**src/rtl/bist_pkg.sv**
```systemverilog
// Shared switch/BIST constants and the debounce counter width helper.
package bist_pkg;

  localparam int SW_WIDTH        = 4;
  localparam int DB_CYCLES_SIM   = 10;
  localparam int DB_CYCLES_HW    = 1_000_000;
  localparam int SYNC_STAGES_DEF = 2;

  // Counter must hold 0..cycles-1; a single-cycle debounce still needs one bit.
  function automatic int db_cnt_width(input int cycles);
    return (cycles > 1) ? $clog2(cycles) : 1;
  endfunction

endpackage

```
**src/rtl/sw_debounce_if.sv**
```systemverilog
// Switch conditioning bundle: raw pins in, clean levels/edges/status out.
// Carries chg_cnt only when SW_DEBOUNCE_CHGCNT_EN is defined.
interface sw_debounce_if #(
  parameter int WIDTH = 4
);

  // No handshake: sw_raw is sampled every clk edge; outputs are levels and
  // single-cycle pulses valid on every cycle, with no ready/back-pressure.
  logic [WIDTH-1:0] sw_raw;
  logic [WIDTH-1:0] sw_db;
  logic [WIDTH-1:0] sw_rise;
  logic [WIDTH-1:0] sw_fall;
  logic             sw_any;
  logic             stable;
`ifdef SW_DEBOUNCE_CHGCNT_EN
  logic [7:0]       chg_cnt;
`endif

  modport master (
    output sw_raw,
    input  sw_db,
    input  sw_rise,
    input  sw_fall,
    input  sw_any,
`ifdef SW_DEBOUNCE_CHGCNT_EN
    input  chg_cnt,
`endif
    input  stable
  );

  modport slave (
    input  sw_raw,
    output sw_db,
    output sw_rise,
    output sw_fall,
    output sw_any,
`ifdef SW_DEBOUNCE_CHGCNT_EN
    output chg_cnt,
`endif
    output stable
  );

endinterface

```
**src/rtl/sw_db_bit.sv**
```systemverilog
// One switch bit: synchronizer chain, qualification counter, clean level and
// registered rise/fall pulses.
module sw_db_bit
  import bist_pkg::*;
#(
  parameter int SYNC_STAGES = SYNC_STAGES_DEF,
  parameter int DB_CYCLES   = DB_CYCLES_SIM
) (
  input  logic clk,
  input  logic rst,
  input  logic raw,
  output logic db,
  output logic rise,
  output logic fall,
  output logic idle
);

  localparam int            CW      = db_cnt_width(DB_CYCLES);
  localparam logic [CW-1:0] CNT_MAX = CW'(DB_CYCLES - 1);

  logic [SYNC_STAGES-1:0] sync;
  logic                   s;
  logic [CW-1:0]          cnt;
  logic                   differ;
  logic                   qualify;

  assign s       = sync[SYNC_STAGES-1];
  assign differ  = (s != db);
  assign qualify = differ && (cnt == CNT_MAX);
  assign idle    = (cnt == '0);

  always_ff @(posedge clk or posedge rst) begin
    if (rst) begin
      sync <= '0;
    end else begin
      sync <= {sync[SYNC_STAGES-2:0], raw};
    end
  end

  // Any bounce back to the accepted level restarts qualification from zero.
  always_ff @(posedge clk or posedge rst) begin
    if (rst) begin
      cnt  <= '0;
      db   <= 1'b0;
      rise <= 1'b0;
      fall <= 1'b0;
    end else begin
      rise <= qualify &  s;
      fall <= qualify & ~s;
      if (!differ) begin
        cnt <= '0;
      end else if (qualify) begin
        db  <= s;
        cnt <= '0;
      end else begin
        cnt <= cnt + CW'(1);
      end
    end
  end

endmodule

```
**src/rtl/sw_debounce.sv**
```systemverilog
// Per-bit switch synchronizer/debouncer feeding the BIST sw input.
// Optional activity counter chg_cnt when SW_DEBOUNCE_CHGCNT_EN is defined.
module sw_debounce
  import bist_pkg::*;
#(
  parameter int WIDTH       = SW_WIDTH,
  parameter int SYNC_STAGES = SYNC_STAGES_DEF,
  parameter int DB_CYCLES   = DB_CYCLES_SIM
) (
  input  logic           clk,
  input  logic           rst,
  sw_debounce_if.slave   sw
);

  logic [WIDTH-1:0] idle;

  for (genvar i = 0; i < WIDTH; i++) begin : g_bit
    sw_db_bit #(
      .SYNC_STAGES (SYNC_STAGES),
      .DB_CYCLES   (DB_CYCLES)
    ) u_bit (
      .clk  (clk),
      .rst  (rst),
      .raw  (sw.sw_raw[i]),
      .db   (sw.sw_db[i]),
      .rise (sw.sw_rise[i]),
      .fall (sw.sw_fall[i]),
      .idle (idle[i])
    );
  end

  assign sw.sw_any = |sw.sw_db;
  assign sw.stable = &idle;

`ifdef SW_DEBOUNCE_CHGCNT_EN
  logic [7:0] chg_cnt_q;
  logic       any_edge;

  // One count per active cycle regardless of how many bits moved together.
  assign any_edge = |(sw.sw_rise | sw.sw_fall);

  always_ff @(posedge clk or posedge rst) begin
    if (rst) begin
      chg_cnt_q <= '0;
    end else if (any_edge) begin
      chg_cnt_q <= chg_cnt_q + 8'd1;
    end
  end

  assign sw.chg_cnt = chg_cnt_q;
`endif

endmodule

```
**src/flat_wrapper.sv**
```systemverilog
// flat-port wrapper written by rule: the top's interface ports become plain ports
module sw_debounce_flat import bist_pkg::*;
#(
  parameter int WIDTH       = SW_WIDTH,
  parameter int SYNC_STAGES = SYNC_STAGES_DEF,
  parameter int DB_CYCLES   = DB_CYCLES_SIM
)
  (clk, rst, sw_sw_raw, sw_sw_db, sw_sw_rise, sw_sw_fall, sw_sw_any, sw_stable);
  sw_debounce_if #(.WIDTH(WIDTH)) sw_i ();
  input  logic clk;
  input  logic rst;
  input wire logic [$bits(sw_i.sw_raw)-1:0] sw_sw_raw;
  output wire logic [$bits(sw_i.sw_db)-1:0] sw_sw_db;
  output wire logic [$bits(sw_i.sw_rise)-1:0] sw_sw_rise;
  output wire logic [$bits(sw_i.sw_fall)-1:0] sw_sw_fall;
  output wire logic [$bits(sw_i.sw_any)-1:0] sw_sw_any;
  output wire logic [$bits(sw_i.stable)-1:0] sw_stable;
  assign sw_i.sw_raw = sw_sw_raw;
  assign sw_sw_db = sw_i.sw_db;
  assign sw_sw_rise = sw_i.sw_rise;
  assign sw_sw_fall = sw_i.sw_fall;
  assign sw_sw_any = sw_i.sw_any;
  assign sw_stable = sw_i.stable;
  sw_debounce #(.WIDTH(WIDTH), .SYNC_STAGES(SYNC_STAGES), .DB_CYCLES(DB_CYCLES)) u_core (.clk(clk), .rst(rst), .sw(sw_i));
endmodule
```
**config.mk**
```make
export PLATFORM = asap7
export DESIGN_NAME = sw_debounce_flat
export DESIGN_NICKNAME = d
export VERILOG_FILES = /design/src/rtl/bist_pkg.sv /design/src/rtl/sw_debounce_if.sv /design/src/rtl/sw_db_bit.sv /design/src/rtl/sw_debounce.sv /design/src/flat_wrapper.sv
export SDC_FILE = /design/constraint.sdc
export NUM_CORES = 1
export LEC_CHECK = 0
export ABC_AREA = 0
export BUFFER_PORTS_ARGS = -buffer_cell BUFx2_ASAP7_75t_R
export CORE_UTILIZATION = 46
export CORNER = TC
export DETAILED_ROUTE_END_ITERATION = 6
export GPL_TIMING_DRIVEN = 0
export PLACE_DENSITY = 0.76
export REMOVE_ABC_BUFFERS = 1
export SLEW_MARGIN = 10
export SYNTH_ARGS = -nofsm -noshare
export SYNTH_HDL_FRONTEND = slang
export SYNTH_SLANG_ARGS = --single-unit
```
**constraint.sdc**
```tcl
# times in ps, capacitances in fF
create_clock -name clk -period 303 [get_ports clk]
set_clock_uncertainty 15 [all_clocks]
set_input_delay 60.6 -clock clk [delete_from_list [all_inputs] [get_ports clk]]
set_output_delay 60.6 -clock clk [all_outputs]
set_load 0.5 [all_outputs]
```
==> impl_results.md, run 1 <==
* Status: complete, but fails checks
* Failing checks: setup timing
* Hold Path End: u_core.g_bit[3].u_bit.sync[0]
* Area growth syn-to-layout at 20.5%
* Setup TNS at -14.3 ps
* Arrival time worst endpoint at 242 ps
* Wire length on M2 at 126 um
* Crit path kind: reg2out
* Top-count cell post-synth: INVx1
* WL M3 at 173 um
* Top Ports at 20
* Seq. cell area at 13.6 um^2
* H-tree depth at 2
* Largest net degree at the start of global routing at 16
* DRC violations left at 0
* Cell-internal power at 0.231 mW
* Cell Pwr Density at 11,800 mW/mm^2
* #FFs+latches synth at 36
* Hold path cells at 2
* Die X at 9.39 um
* Multi-input gate area at 8.34 um^2
* Mapped Cells at 168
* CTS max path bufs at 2
* Die Ht at 9.39 um
* CTS Root Cell: BUFx2
* Vias/cell at 5.35
* Fillcell total at 282
* Ys async rst share at 1.00
* Hpwl dp at 252 um
* Vias in the first global route at 1,368
* Worst slew margin at 0.761
* Largest family of logic cells by synthesized area: simple AND/OR/NAND/NOR gates
* Clock share of power at 0.223
* Leakage at 20.1 nW
* Post-synthesis sequential area ratio at 0.543
* Placer Congestion at 0.498
* Max Slew Vio Count at 0
* HP Class: in2reg
* R2R Setup Slk at 79 ps
* Clk Latency, worst-skew pair at 52 ps
* Adder-cell share of the synthesized area at 0
* Clk slew on worst S/H paths at 34 ps
* YS warnings at 1
* M4 routed WL at 22 um
* Worst flop-to-flop path endpoint: u_core.g_bit[0].u_bit.cnt[3]
* Switching power total at 0.128 mW
* Commonest cells in the netlist: INVx1, DFFASRHQNx1, BUFx2
* Min-delay src: sw_sw_raw[3]
* Post-synthesis compound-gate area fraction at 0.0730
* Initial drt markers at 19
* RSZ-0062 raised after global routing: true
* Number of cell rows at 27
* Switching Fraction at 0.356
* Final Hold Vio Count at 0
* Total GRT Usage at 0.0513
* Reg2reg path depth at 3
* Via Count at 1,510
* # diodes at 0
* Setup Slack @ Placement at 33.6 ps
* Syn avg cell area at 0.150 um^2
* WL/cell at 1.17 um
* Post-synthesis simple-gate area fraction at 0.208
* Gate power share at 0.359
* Fin crit period at 317 ps
* Max cap viols at 0
* TritonCTS Buffers at 5
* CTS tree: done
* RR Startpoint: u_core.g_bit[0].u_bit.cnt[0]
* First-pass GRT wire length at 584 um
* PortBufs at 19
* Antenna viol nets, final at 0
* Fin crit share at 1.05
* Share of post-route cells with drive strength above 1 at 0.320
* Worst Setup Start Kind: flop
* Initial core utilization at 0.470
* Core box area at 53.5 um^2
* Maximum vdd drop at 2600 uV
* CTS sink cnt at 36
* XOR/XNOR share of the synthesized area at 0.0510
* Setup ws final at -14.3 ps
* Slew of the pin with the lowest slew margin at 76.6 ps
* Worst Path Max Fanout at 5
* DR pass1 iterations at 2
* Mapped Area at 25.2 um^2
* Required time of the worst setup path at 227 ps
* Top-area cell type share of the netlist area at 0.543
* CP endpoint kind: output port
* Largest cells by area after synthesis: DFFASRHQNx1, INVx1, AND3x1
* Final setup viols at 1
* Yosys top cell by area: DFFASRHQNx1
* Die footprint at 88.2 um^2
* Part of the power in registers at 0.418
* Nets@finish at 233
* Primary FF master, synth: DFFASRHQNx1
* Max Freq at 3150 MHz
* Routed WL at 331 um
* Overflow after GRT at 0
* Yosys cell types at 25
==> flip-flops by register name, indices dropped and copies added, names as in the netlist <==
signal and flops:
u_core.g_bit.u_bit.db 4, u_core.g_bit.u_bit.rise 4, u_core.g_bit.u_bit.sync 8, u_core.g_bit.u_bit.fall 4, u_core.g_bit.u_bit.cnt 16
==> per-layer routing <==
| metal | part of all wire | global-route usage |
|---|---|---|
| M2 | 0.38 | 0.110 |
| M3 | 0.52 | 0.100 |
| M4 | 0.066 | 0.0205 |
| M5 | 0.027 | 0.0209 |
| M6 | 0 | 0 |
| M7 | 0 | 0 |
==> worst max-delay path: stages, from the launching register on <==
cell,delay (ps)
DFFASRHQNx1,77
AND2x2,28
AND5x1,40
AND3x2,29
BUFx3,16
==> kinds of logic after synthesis <==
family | count (synthesis)
compound gates | 17
simple gates | 52
other cells | 1
xor+xnor | 8
buf+inv | 54
flops | 36
==> worst max-delay path by stage <==
stage / to / startpoint / slack [ps]
finish: sw_stable / u_core.g_bit[2].u_bit.cnt[2] / -14
global route: sw_stable / u_core.g_bit[0].u_bit.cnt[1] / -24
CTS: sw_stable / u_core.g_bit[2].u_bit.cnt[2] / -24
detailed placement: sw_stable / u_core.g_bit[2].u_bit.cnt[2] / 34
global placement: sw_stable / u_core.g_bit[2].u_bit.cnt[2] / 33
floorplan: sw_stable / u_core.g_bit[3].u_bit.cnt[1] / 57
==> cell usage in the layout (no fill, tap or decap), types with 4 or more instances in the layout <==
cell type    synthesis  final
AND2x2               7      7
AND3x1              11     11
AND3x2               6      6
AND4x1               4      4
BUFx2               12     29
BUFx3                0      8
DFFASRHQNx1         36     36
INVx1               38     38
NAND2x1              5      5
OA21x2               4      4
OR3x1                7      7
TIEHIx1              1     36
XOR2x2               5      5
==> power by group through the flow <==
stage	Combinational, mW	Clock (mW)	Sequential [mW]
after CTS	0.122	0.0817	0.152
after floorplan	0.0930	0	0.156
after detailed placement	0.108	0	0.161
final	0.129	0.0800	0.150
after global routing	0.136	0.0865	0.152
after global placement	0.105	0	0.161
==> what timing repair did <==
action | 4_1_cts | 5_1_grt
hold buffers | 5 | 0
gates resized for setup | 1 | 0
setup buffers | 3 | 4
endpoints found under the hold margin | 10 | 0
endpoints found under the setup margin | 1 | 1
pin swaps | 3 | 0
==> layout make-up <==
class | count | share of cell area
multi-input combinational | 77 | 0.275
clock buffer | 7 | 0.0212
tie | 36 | 0.0520
sequential | 36 | 0.450
inverter | 38 | 0.0549
tap | 54 | 0.0520
clock inverter | 1 | 0.00241
timing repair buffer | 33 | 0.0919
==> per-stage QoR <==
step	instance area [um^2]	util	instances	total power, mW	hold slack (ps)
after floorplan	25.2	-	187	0.249	31.6
after CTS	29.9	0.559	278	0.355	3.39
after global routing	30.3	0.566	282	0.374	0.189
after global placement	28.2	0.526	260	0.266	31.8
after detailed placement	28.6	0.534	262	0.269	32.3
final	30.3	0.566	282	0.359	5.33
Note: power is estimated with default switching activity, not from simulation.
==> run 2: changes to the inputs <==
--- a/config.mk
+++ b/config.mk
@@ -16,4 +16,6 @@
 export SLEW_MARGIN = 10
 export SYNTH_ARGS = -nofsm -noshare
 export SYNTH_HDL_FRONTEND = slang
+export SYNTH_HIERARCHICAL = 1
+export SYNTH_MINIMUM_KEEP_SIZE = 0
 export SYNTH_SLANG_ARGS = --single-unit
==> run 2 against run 1 <==
  * The flow now finishes without violations
  * Utilization is 3.9 points higher
  * Sequential power is 19% lower
  * Hold slack worse by 0.77 ps
  * Clock power is 8.6% higher
  * Register-to-register slack worse by 8 ps
  * Area after synthesis is 4.6% lower
  * Cell area is 0.67% higher
  * Non-clock buffer count is 4 higher
  * Clock-buffer cell count stayed put
  * Via count is 11% higher
  * Sequential cell count stayed put
  * Highest routed layer unchanged
==> impl_results.md, run 2 <==
* Top-count cell post-synth: DFFASRHQNx1 (was INVx1)
* Top Ports at 20 (unchanged)
* Clk Latency, worst-skew pair at 52 ps (about the same)
* DR pass1 iterations at 4 (was 2)
* Cell Pwr Density at 10,000 mW/mm^2 (was 11,800 mW/mm^2)
* DRC violations left at 0 (unchanged)
* WP buf/inv at 1 (unchanged)
* Commonest cells in the netlist: DFFASRHQNx1, INVx1, AND3x1 (was INVx1, DFFASRHQNx1, BUFx2)
* Largest net degree at the start of global routing at 12 (was 16)
* Setup ws final at 4.93 ps (was -14.3 ps)
* Routed WL at 381 um (was 331 um)
* Die Ht at 9.22 um (was 9.39 um)
* CP Cell Sequence: AND4x2 -> AND4x1 -> BUFx3 (was AND2x2 -> AND5x1 -> AND3x2 -> BUFx3)
* Number of flip-flops in the largest register at 16 (unchanged)
* Fillcell total at 306 (was 282)
* TritonCTS Buffers at 5 (unchanged)
* Hpwl dp at 275 um (was 252 um)
* Primary FF master, synth: DFFASRHQNx1 (unchanged)
* CTS tree: done (unchanged)
* CP top delay family: flip-flops (was simple AND/OR/NAND/NOR gates)
* WL/cell at 1.31 um (was 1.17 um)
* Number of cell rows at 26 (was 27)
* Maximum vdd drop at 2380 uV (was 2600 uV)
* Die footprint at 85.0 um^2 (was 88.2 um^2)
* Leading cell types in the layout, fill and taps excluded: DFFASRHQNx1, TIEHIx1, INVx1 (was INVx1, DFFASRHQNx1, TIEHIx1)
* Fin crit period at 298 ps (was 317 ps)
* Final Hold Vio Count at 0 (unchanged)
* # diodes at 0 (unchanged)
* Clk slew on worst S/H paths at 34 ps (about the same)
* Slew of the pin with the lowest slew margin at 78.3 ps (was 76.6 ps)
* Required time of the worst setup path at 227 ps (about the same)
* Post-synthesis sequential area ratio at 0.569 (was 0.543)
* PortBufs at 19 (unchanged)
* Initial core utilization at 0.476 (was 0.470)
* Worst Setup Start Kind: flop (unchanged)
* Yosys top cell by area: DFFASRHQNx1 (unchanged)
* CTS Root Cell: BUFx2 (unchanged)
* RSZ-0062 raised after global routing: true (unchanged)
* Largest Register: u_core/g_bit.u_bit/cnt (was u_core.g_bit.u_bit.cnt)
* Biggest regs: u_core/g_bit.u_bit/cnt (16), u_core/g_bit.u_bit/sync (8) (was u_core.g_bit.u_bit.cnt (16), u_core.g_bit.u_bit.sync (8))
* Vias/cell at 5.76 (was 5.35)
* HP Class: in2reg (unchanged)
* CTS sink cnt at 36 (unchanged)
* Final setup viols at 0 (was 1)
* Worst Path Max Fanout at 5 (unchanged)
* Share of post-route cells with drive strength above 1 at 0.391 (was 0.320)
* Total GRT Usage at 0.0571 (was 0.0513)
* Largest cells by area after synthesis: DFFASRHQNx1, INVx1, AND3x1 (unchanged)
* WL M3 at 195 um (was 173 um)
* Arrival time worst endpoint at 222 ps (was 242 ps)
* Nets@finish at 243 (was 233)
* Initial drt markers at 17 (was 19)
* Crit path kind: reg2out (unchanged)
* Max cap viols at 0 (unchanged)
* Mapped Area at 24.0 um^2 (was 25.2 um^2)
* M4 routed WL at 35 um (was 22 um)
* Setup Slack @ Placement at 53.4 ps (was 33.6 ps)
* Fin crit share at 0.984 (was 1.05)
* Yosys cell types at 21 (was 25)
* Wire length on M2 at 138 um (was 126 um)
* Vias in the first global route at 1,472 (was 1,368)
* CP max stage delay at 81 ps (was 77 ps)
* Hold WS at 4.56 ps (was 5.33 ps)
* Max Freq at 3350 MHz (was 3150 MHz)
* Overflow after GRT at 0 (unchanged)
* #FFs+latches synth at 36 (unchanged)
* Die X at 9.22 um (was 9.39 um)
* Status: completed (was complete, but fails checks)
* Final Core Density at 0.605 (was 0.566)
* Ys async rst share at 1.00 (unchanged)
* Placer Congestion at 0.487 (was 0.498)
* Syn avg cell area at 0.148 um^2 (was 0.150 um^2)
* Leakage at 21.2 nW (was 20.1 nW)
* Mapped Cells at 162 (was 168)
* First-pass GRT wire length at 630 um (was 584 um)
* Max Slew Vio Count at 0 (unchanged)
* Antenna viol nets, final at 0 (unchanged)
* CTS max path bufs at 2 (unchanged)
* Area growth syn-to-layout at 27.1% (was 20.5%)
* YS warnings at 37 (was 1)
* Via Count at 1,669 (was 1,510)
* CP endpoint kind: output port (unchanged)
* Top-area cell type share of the netlist area at 0.569 (was 0.543)
* Worst slew margin at 0.755 (was 0.761)
* CP max-delay cell: DFFASRHQNx1 (unchanged)
* Core box area at 50.4 um^2 (was 53.5 um^2)
* H-tree depth at 2 (unchanged)
## run 2: power by group
group | switching, mW | internal [mW]
Sequential | 0.0114 | 0.110
Clock | 0.0467 | 0.0402
Combinational | 0.0459 | 0.0524
Total | 0.104 | 0.202
## run 2: final timing paths
kind | cells past startpoint | startpoint | endpoint | slack, ps
setup / recovery | 3 | u_core/g_bit[1].u_bit/cnt[2] | sw_stable | 5
min in group asynchronous | 2 | rst | u_core/g_bit[3].u_bit/cnt[3] | 8
max in group asynchronous | 2 | rst | u_core/g_bit[1].u_bit/fall | 237
hold / removal | 2 | sw_sw_raw[0] | u_core/g_bit[0].u_bit/sync[0] | 5
setup reg to reg | 4 | u_core/g_bit[1].u_bit/cnt[2] | u_core/g_bit[1].u_bit/cnt[3] | 71
hold reg to reg | 1 | u_core/g_bit[0].u_bit/sync[0] | u_core/g_bit[0].u_bit/sync[1] | 28
## run 2: layout make-up
type                            count  area, um^2  share of cell area
Tap cell                           52        1.52              0.0497
Clock buffer                        7       0.714              0.0234
Inverter                           42        2.00              0.0655
Sequential cell                    36        13.6               0.447
Timing Repair Buffer               37        2.92              0.0956
Tie cell                           36        1.57              0.0516
Multi-Input combinational cell     79        8.06               0.264
Clock inverter                      1      0.0729             0.00239
## run 2: repair_timing
item                                    in CTS  in global routing
endpoints found under the setup margin       1                  1
hold buffers                                 4                  0
hold endpoints to repair                     4                  0
resized for setup                            0                  1
setup buffers                                8                  6
## run 2: logic make-up after synthesis
family,after synthesis,synth area share
XOR/XNOR,4,0.0267
AO/OA/AOI/OAI,23,0.100
flip-flops,36,0.569
AND/OR/NAND/NOR,52,0.209
other,4,0.00729
buffers and inverters,43,0.0881
## run 2: per-layer routing
metal,GRT usage,share of wire,vias up
M7,0,0,-
M6,0,0,0
M5,0.0189,0.031,0
M4,0.0257,0.092,14
M3,0.113,0.51,94
M2,0.123,0.36,931
M1,-,-,630
## run 2: stage by stage
step                      cells  power, mW  TNS [ps]  area [um^2]
final                       290      0.306         0         30.5
after global routing        290      0.316     -3.50         30.5
after CTS                   284      0.301         0         30.0
after detailed placement    264      0.206         0         28.2
after global placement      264      0.204         0         28.2
after floorplan             193      0.192         0         25.3
==> run 3: changes to the inputs <==
--- a/config.mk
+++ b/config.mk
@@ -7,15 +7,15 @@
 export LEC_CHECK = 0
 export ABC_AREA = 0
 export BUFFER_PORTS_ARGS = -buffer_cell BUFx2_ASAP7_75t_R
-export CORE_UTILIZATION = 46
+export CELL_PAD_IN_SITES_DETAIL_PLACEMENT = 1
+export CELL_PAD_IN_SITES_GLOBAL_PLACEMENT = 2
+export CORE_UTILIZATION = 40
 export CORNER = TC
 export DETAILED_ROUTE_END_ITERATION = 6
 export GPL_TIMING_DRIVEN = 0
-export PLACE_DENSITY = 0.76
+export PLACE_DENSITY = 0.89
 export REMOVE_ABC_BUFFERS = 1
 export SLEW_MARGIN = 10
 export SYNTH_ARGS = -nofsm -noshare
 export SYNTH_HDL_FRONTEND = slang
-export SYNTH_HIERARCHICAL = 1
-export SYNTH_MINIMUM_KEEP_SIZE = 0
 export SYNTH_SLANG_ARGS = --single-unit
==> run 3 against run 2 <==
  * The run now ends with setup timing unresolved
  * Via count decreased by 9.7%
  * Setup slack worse by 7.6 ps
  * Combinational power grew 40%
  * Hold slack got worse by 0.31 ps
  * Clock-buffer cell count did not move
  * Cell area fell by 0.38%
  * Fmax down 2.5%
  * Die area is 16% higher
  * Global-route usage shrank 0.72 points
  * Sequential power rose by 18%
  * Routed wire length decreased by 4.7%
  * Largest cell class unchanged
  * Largest power group unchanged
==> impl_results.md, run 3 (synthesis results as in run 1) <==
* Total GRT Usage at 0.0499 (was 0.0571)
* Core box area at 61.7 um^2 (was 50.4 um^2)
* CP Cell Sequence: AND2x2 -> AND5x1 -> AND3x2 -> BUFx3 (was AND4x2 -> AND4x1 -> BUFx3)
* Initial drt markers at 8 (was 17)
* Cell Pwr Density at 11,900 mW/mm^2 (was 10,000 mW/mm^2)
* Leakage at 19.9 nW (was 21.2 nW)
* Placer Congestion at 0.514 (was 0.487)
* Leading cell types in the layout, fill and taps excluded: INVx1, DFFASRHQNx1, TIEHIx1 (was DFFASRHQNx1, TIEHIx1, INVx1)
* Final Hold Vio Count at 0 (unchanged)
* Routed WL at 363 um (was 381 um)
* Number of cell rows at 29 (was 26)
* Largest net degree at the start of global routing at 15 (was 12)
* Wire length on M2 at 140 um (was 138 um)
* Nets@finish at 234 (was 243)
* Arrival time worst endpoint at 230 ps (was 222 ps)
* Die footprint at 98.6 um^2 (was 85.0 um^2)
* CTS tree: done (unchanged)
* Largest Register: u_core.g_bit.u_bit.cnt (was u_core/g_bit.u_bit/cnt)
* Number of flip-flops in the largest register at 16 (unchanged)
* Overflow after GRT at 0 (unchanged)
* Fillcell total at 420 (was 306)
* Worst Setup Start Kind: flop (unchanged)
* Biggest regs: u_core.g_bit.u_bit.cnt (16), u_core.g_bit.u_bit.sync (8) (was u_core/g_bit.u_bit/cnt (16), u_core/g_bit.u_bit/sync (8))
* Max Slew Vio Count at 0 (unchanged)
* TritonCTS Buffers at 5 (unchanged)
* M4 routed WL at 17 um (was 35 um)
* Worst slew margin at 0.632 (was 0.755)
* Vias in the first global route at 1,531 (was 1,472)
* CTS sink cnt at 36 (unchanged)
* Status: complete, but fails checks (was completed)
* Fin crit period at 306 ps (was 298 ps)
* WL M3 at 188 um (was 195 um)
* Initial core utilization at 0.407 (was 0.476)
* Via Count at 1,507 (was 1,669)
* Hpwl dp at 277 um (was 275 um)
* HP Class: in2reg (unchanged)
* Antenna viol nets, final at 0 (unchanged)
* Die Ht at 9.93 um (was 9.22 um)
* # diodes at 0 (unchanged)
* First-pass GRT wire length at 634 um (was 630 um)
* Setup ws final at -2.62 ps (was 4.93 ps)
* Setup Slack @ Placement at 31.3 ps (was 53.4 ps)
* CP endpoint kind: output port (unchanged)
* Max Freq at 3270 MHz (was 3350 MHz)
* Clk slew on worst S/H paths at 34 ps (about the same)
* RSZ-0062 raised after global routing: true (unchanged)
* Die X at 9.93 um (was 9.22 um)
* Worst Path Max Fanout at 2 (was 5)
* Fin crit share at 1.01 (was 0.984)
* Multi-input gate area at 8.34 um^2 (was 8.06 um^2)
* CTS max path bufs at 2 (unchanged)
* CP top delay family: simple AND/OR/NAND/NOR gates (was flip-flops)
* Maximum vdd drop at 2540 uV (was 2380 uV)
* CP max stage delay at 66 ps (was 81 ps)
* Max cap viols at 0 (unchanged)
* Vias/cell at 5.25 (was 5.76)
* CP max-delay cell: DFFASRHQNx1 (unchanged)
* WL/cell at 1.26 um (was 1.31 um)
* Failing checks: setup timing
* Required time of the worst setup path at 227 ps (about the same)
* Area growth syn-to-layout at 20.8% (was 27.1%)
* Top Ports at 20 (unchanged)
* Share of post-route cells with drive strength above 1 at 0.323 (was 0.391)
* Final Core Density at 0.492 (was 0.605)
* H-tree depth at 2 (unchanged)
* Most common cell after layout, fill and taps aside: INVx1
* DRC violations left at 0 (unchanged)
* WP buf/inv at 1 (unchanged)
* PortBufs at 19 (unchanged)
* Slew of the pin with the lowest slew margin at 118 ps (was 78.3 ps)
* Crit path kind: reg2out (unchanged)
* Seq. cell area at 13.6 um^2 (unchanged)
* DP Area at 28.6 um^2 (was 28.2 um^2)
* DR pass1 iterations at 3 (was 4)
* Clk Latency, worst-skew pair at 52 ps (about the same)
* Final non-filler cell area at 30.4 um^2 (was 30.5 um^2)
* Final setup viols at 1 (was 0)
* CTS Root Cell: BUFx2 (unchanged)
## run 3: cell types whose count changed in the layout (fill, tap and decap cells not counted), moves of 4 or more
| cell | previous run | this run |
|---|---|---|
| INVx2 | 9 | 0 |
| BUFx3 | 15 | 9 |
| INVx1 | 32 | 38 |
| AND4x2 | 5 | 0 |
| AND3x2 | 2 | 6 |
| OA21x2 | 8 | 4 |
## run 3: worst reg2reg max path, stage by stage (launching register included)
cell	delay, ps
DFFASRHQNx1	94
OR4x1	46
OA211x2	42
NOR2x2	10
## run 3: area by class of cell
class,instances,area share
sequential,36,0.449
multi-input combinational,77,0.274
timing repair buffer,34,0.0907
tap,58,0.0557
inverter,38,0.0547
tie,36,0.0518
clock buffer,7,0.0211
clock inverter,1,0.00240
## run 3: per-layer routing
metal | GRT usage | part of all wire | vias up
M1 | - | - | 598
M2 | 0.0989 | 0.39 | 846
M3 | 0.105 | 0.52 | 42
M4 | 0.0190 | 0.047 | 21
M5 | 0.0203 | 0.044 | 0
M6 | 0 | 0 | 0
M7 | 0 | 0 | -
## run 3: worst paths after layout
check	from	endpoint	slack, ps	cells past startpoint
min in group asynchronous	rst	u_core.g_bit[3].u_bit.fall	14	2
hold reg to reg	u_core.g_bit[2].u_bit.sync[0]	u_core.g_bit[2].u_bit.sync[1]	30	1
max in group asynchronous	rst	u_core.g_bit[0].u_bit.sync[0]	159	4
setup reg to reg	u_core.g_bit[3].u_bit.cnt[0]	u_core.g_bit[3].u_bit.cnt[3]	81	3
hold / removal	sw_sw_raw[1]	u_core.g_bit[1].u_bit.sync[0]	4	2
setup / recovery	u_core.g_bit[2].u_bit.cnt[1]	sw_stable	-3	4
## run 3: per-stage QoR
step	hold WS (ps)	instances	power [mW]	setup TNS (ps)
3_3_place_gp	31.8	264	0.267	0
5_1_grt	0.172	287	0.377	-11.5
2_1_floorplan	31.6	187	0.249	0
3_5_place_dp	32.4	266	0.270	0
6_report	4.25	287	0.362	-2.62
4_1_cts	3.13	286	0.365	-6.00
## run 3: timing repair
action                                  4_1_cts  5_1_grt
hold buffers                                  4        1
endpoints found under the setup margin        1        1
setup buffers                                 8        0
gates resized for setup                       1        0
pin swaps                                     3        1
hold endpoints to repair                      4        1
## run 3: power by group
group	leakage, nW	internal [mW]	switching, mW	total, mW
combinational	13.5	0.0742	0.0636	0.138
sequential	5.58	0.123	0.0206	0.143
clock	0.793	0.0351	0.0461	0.0812
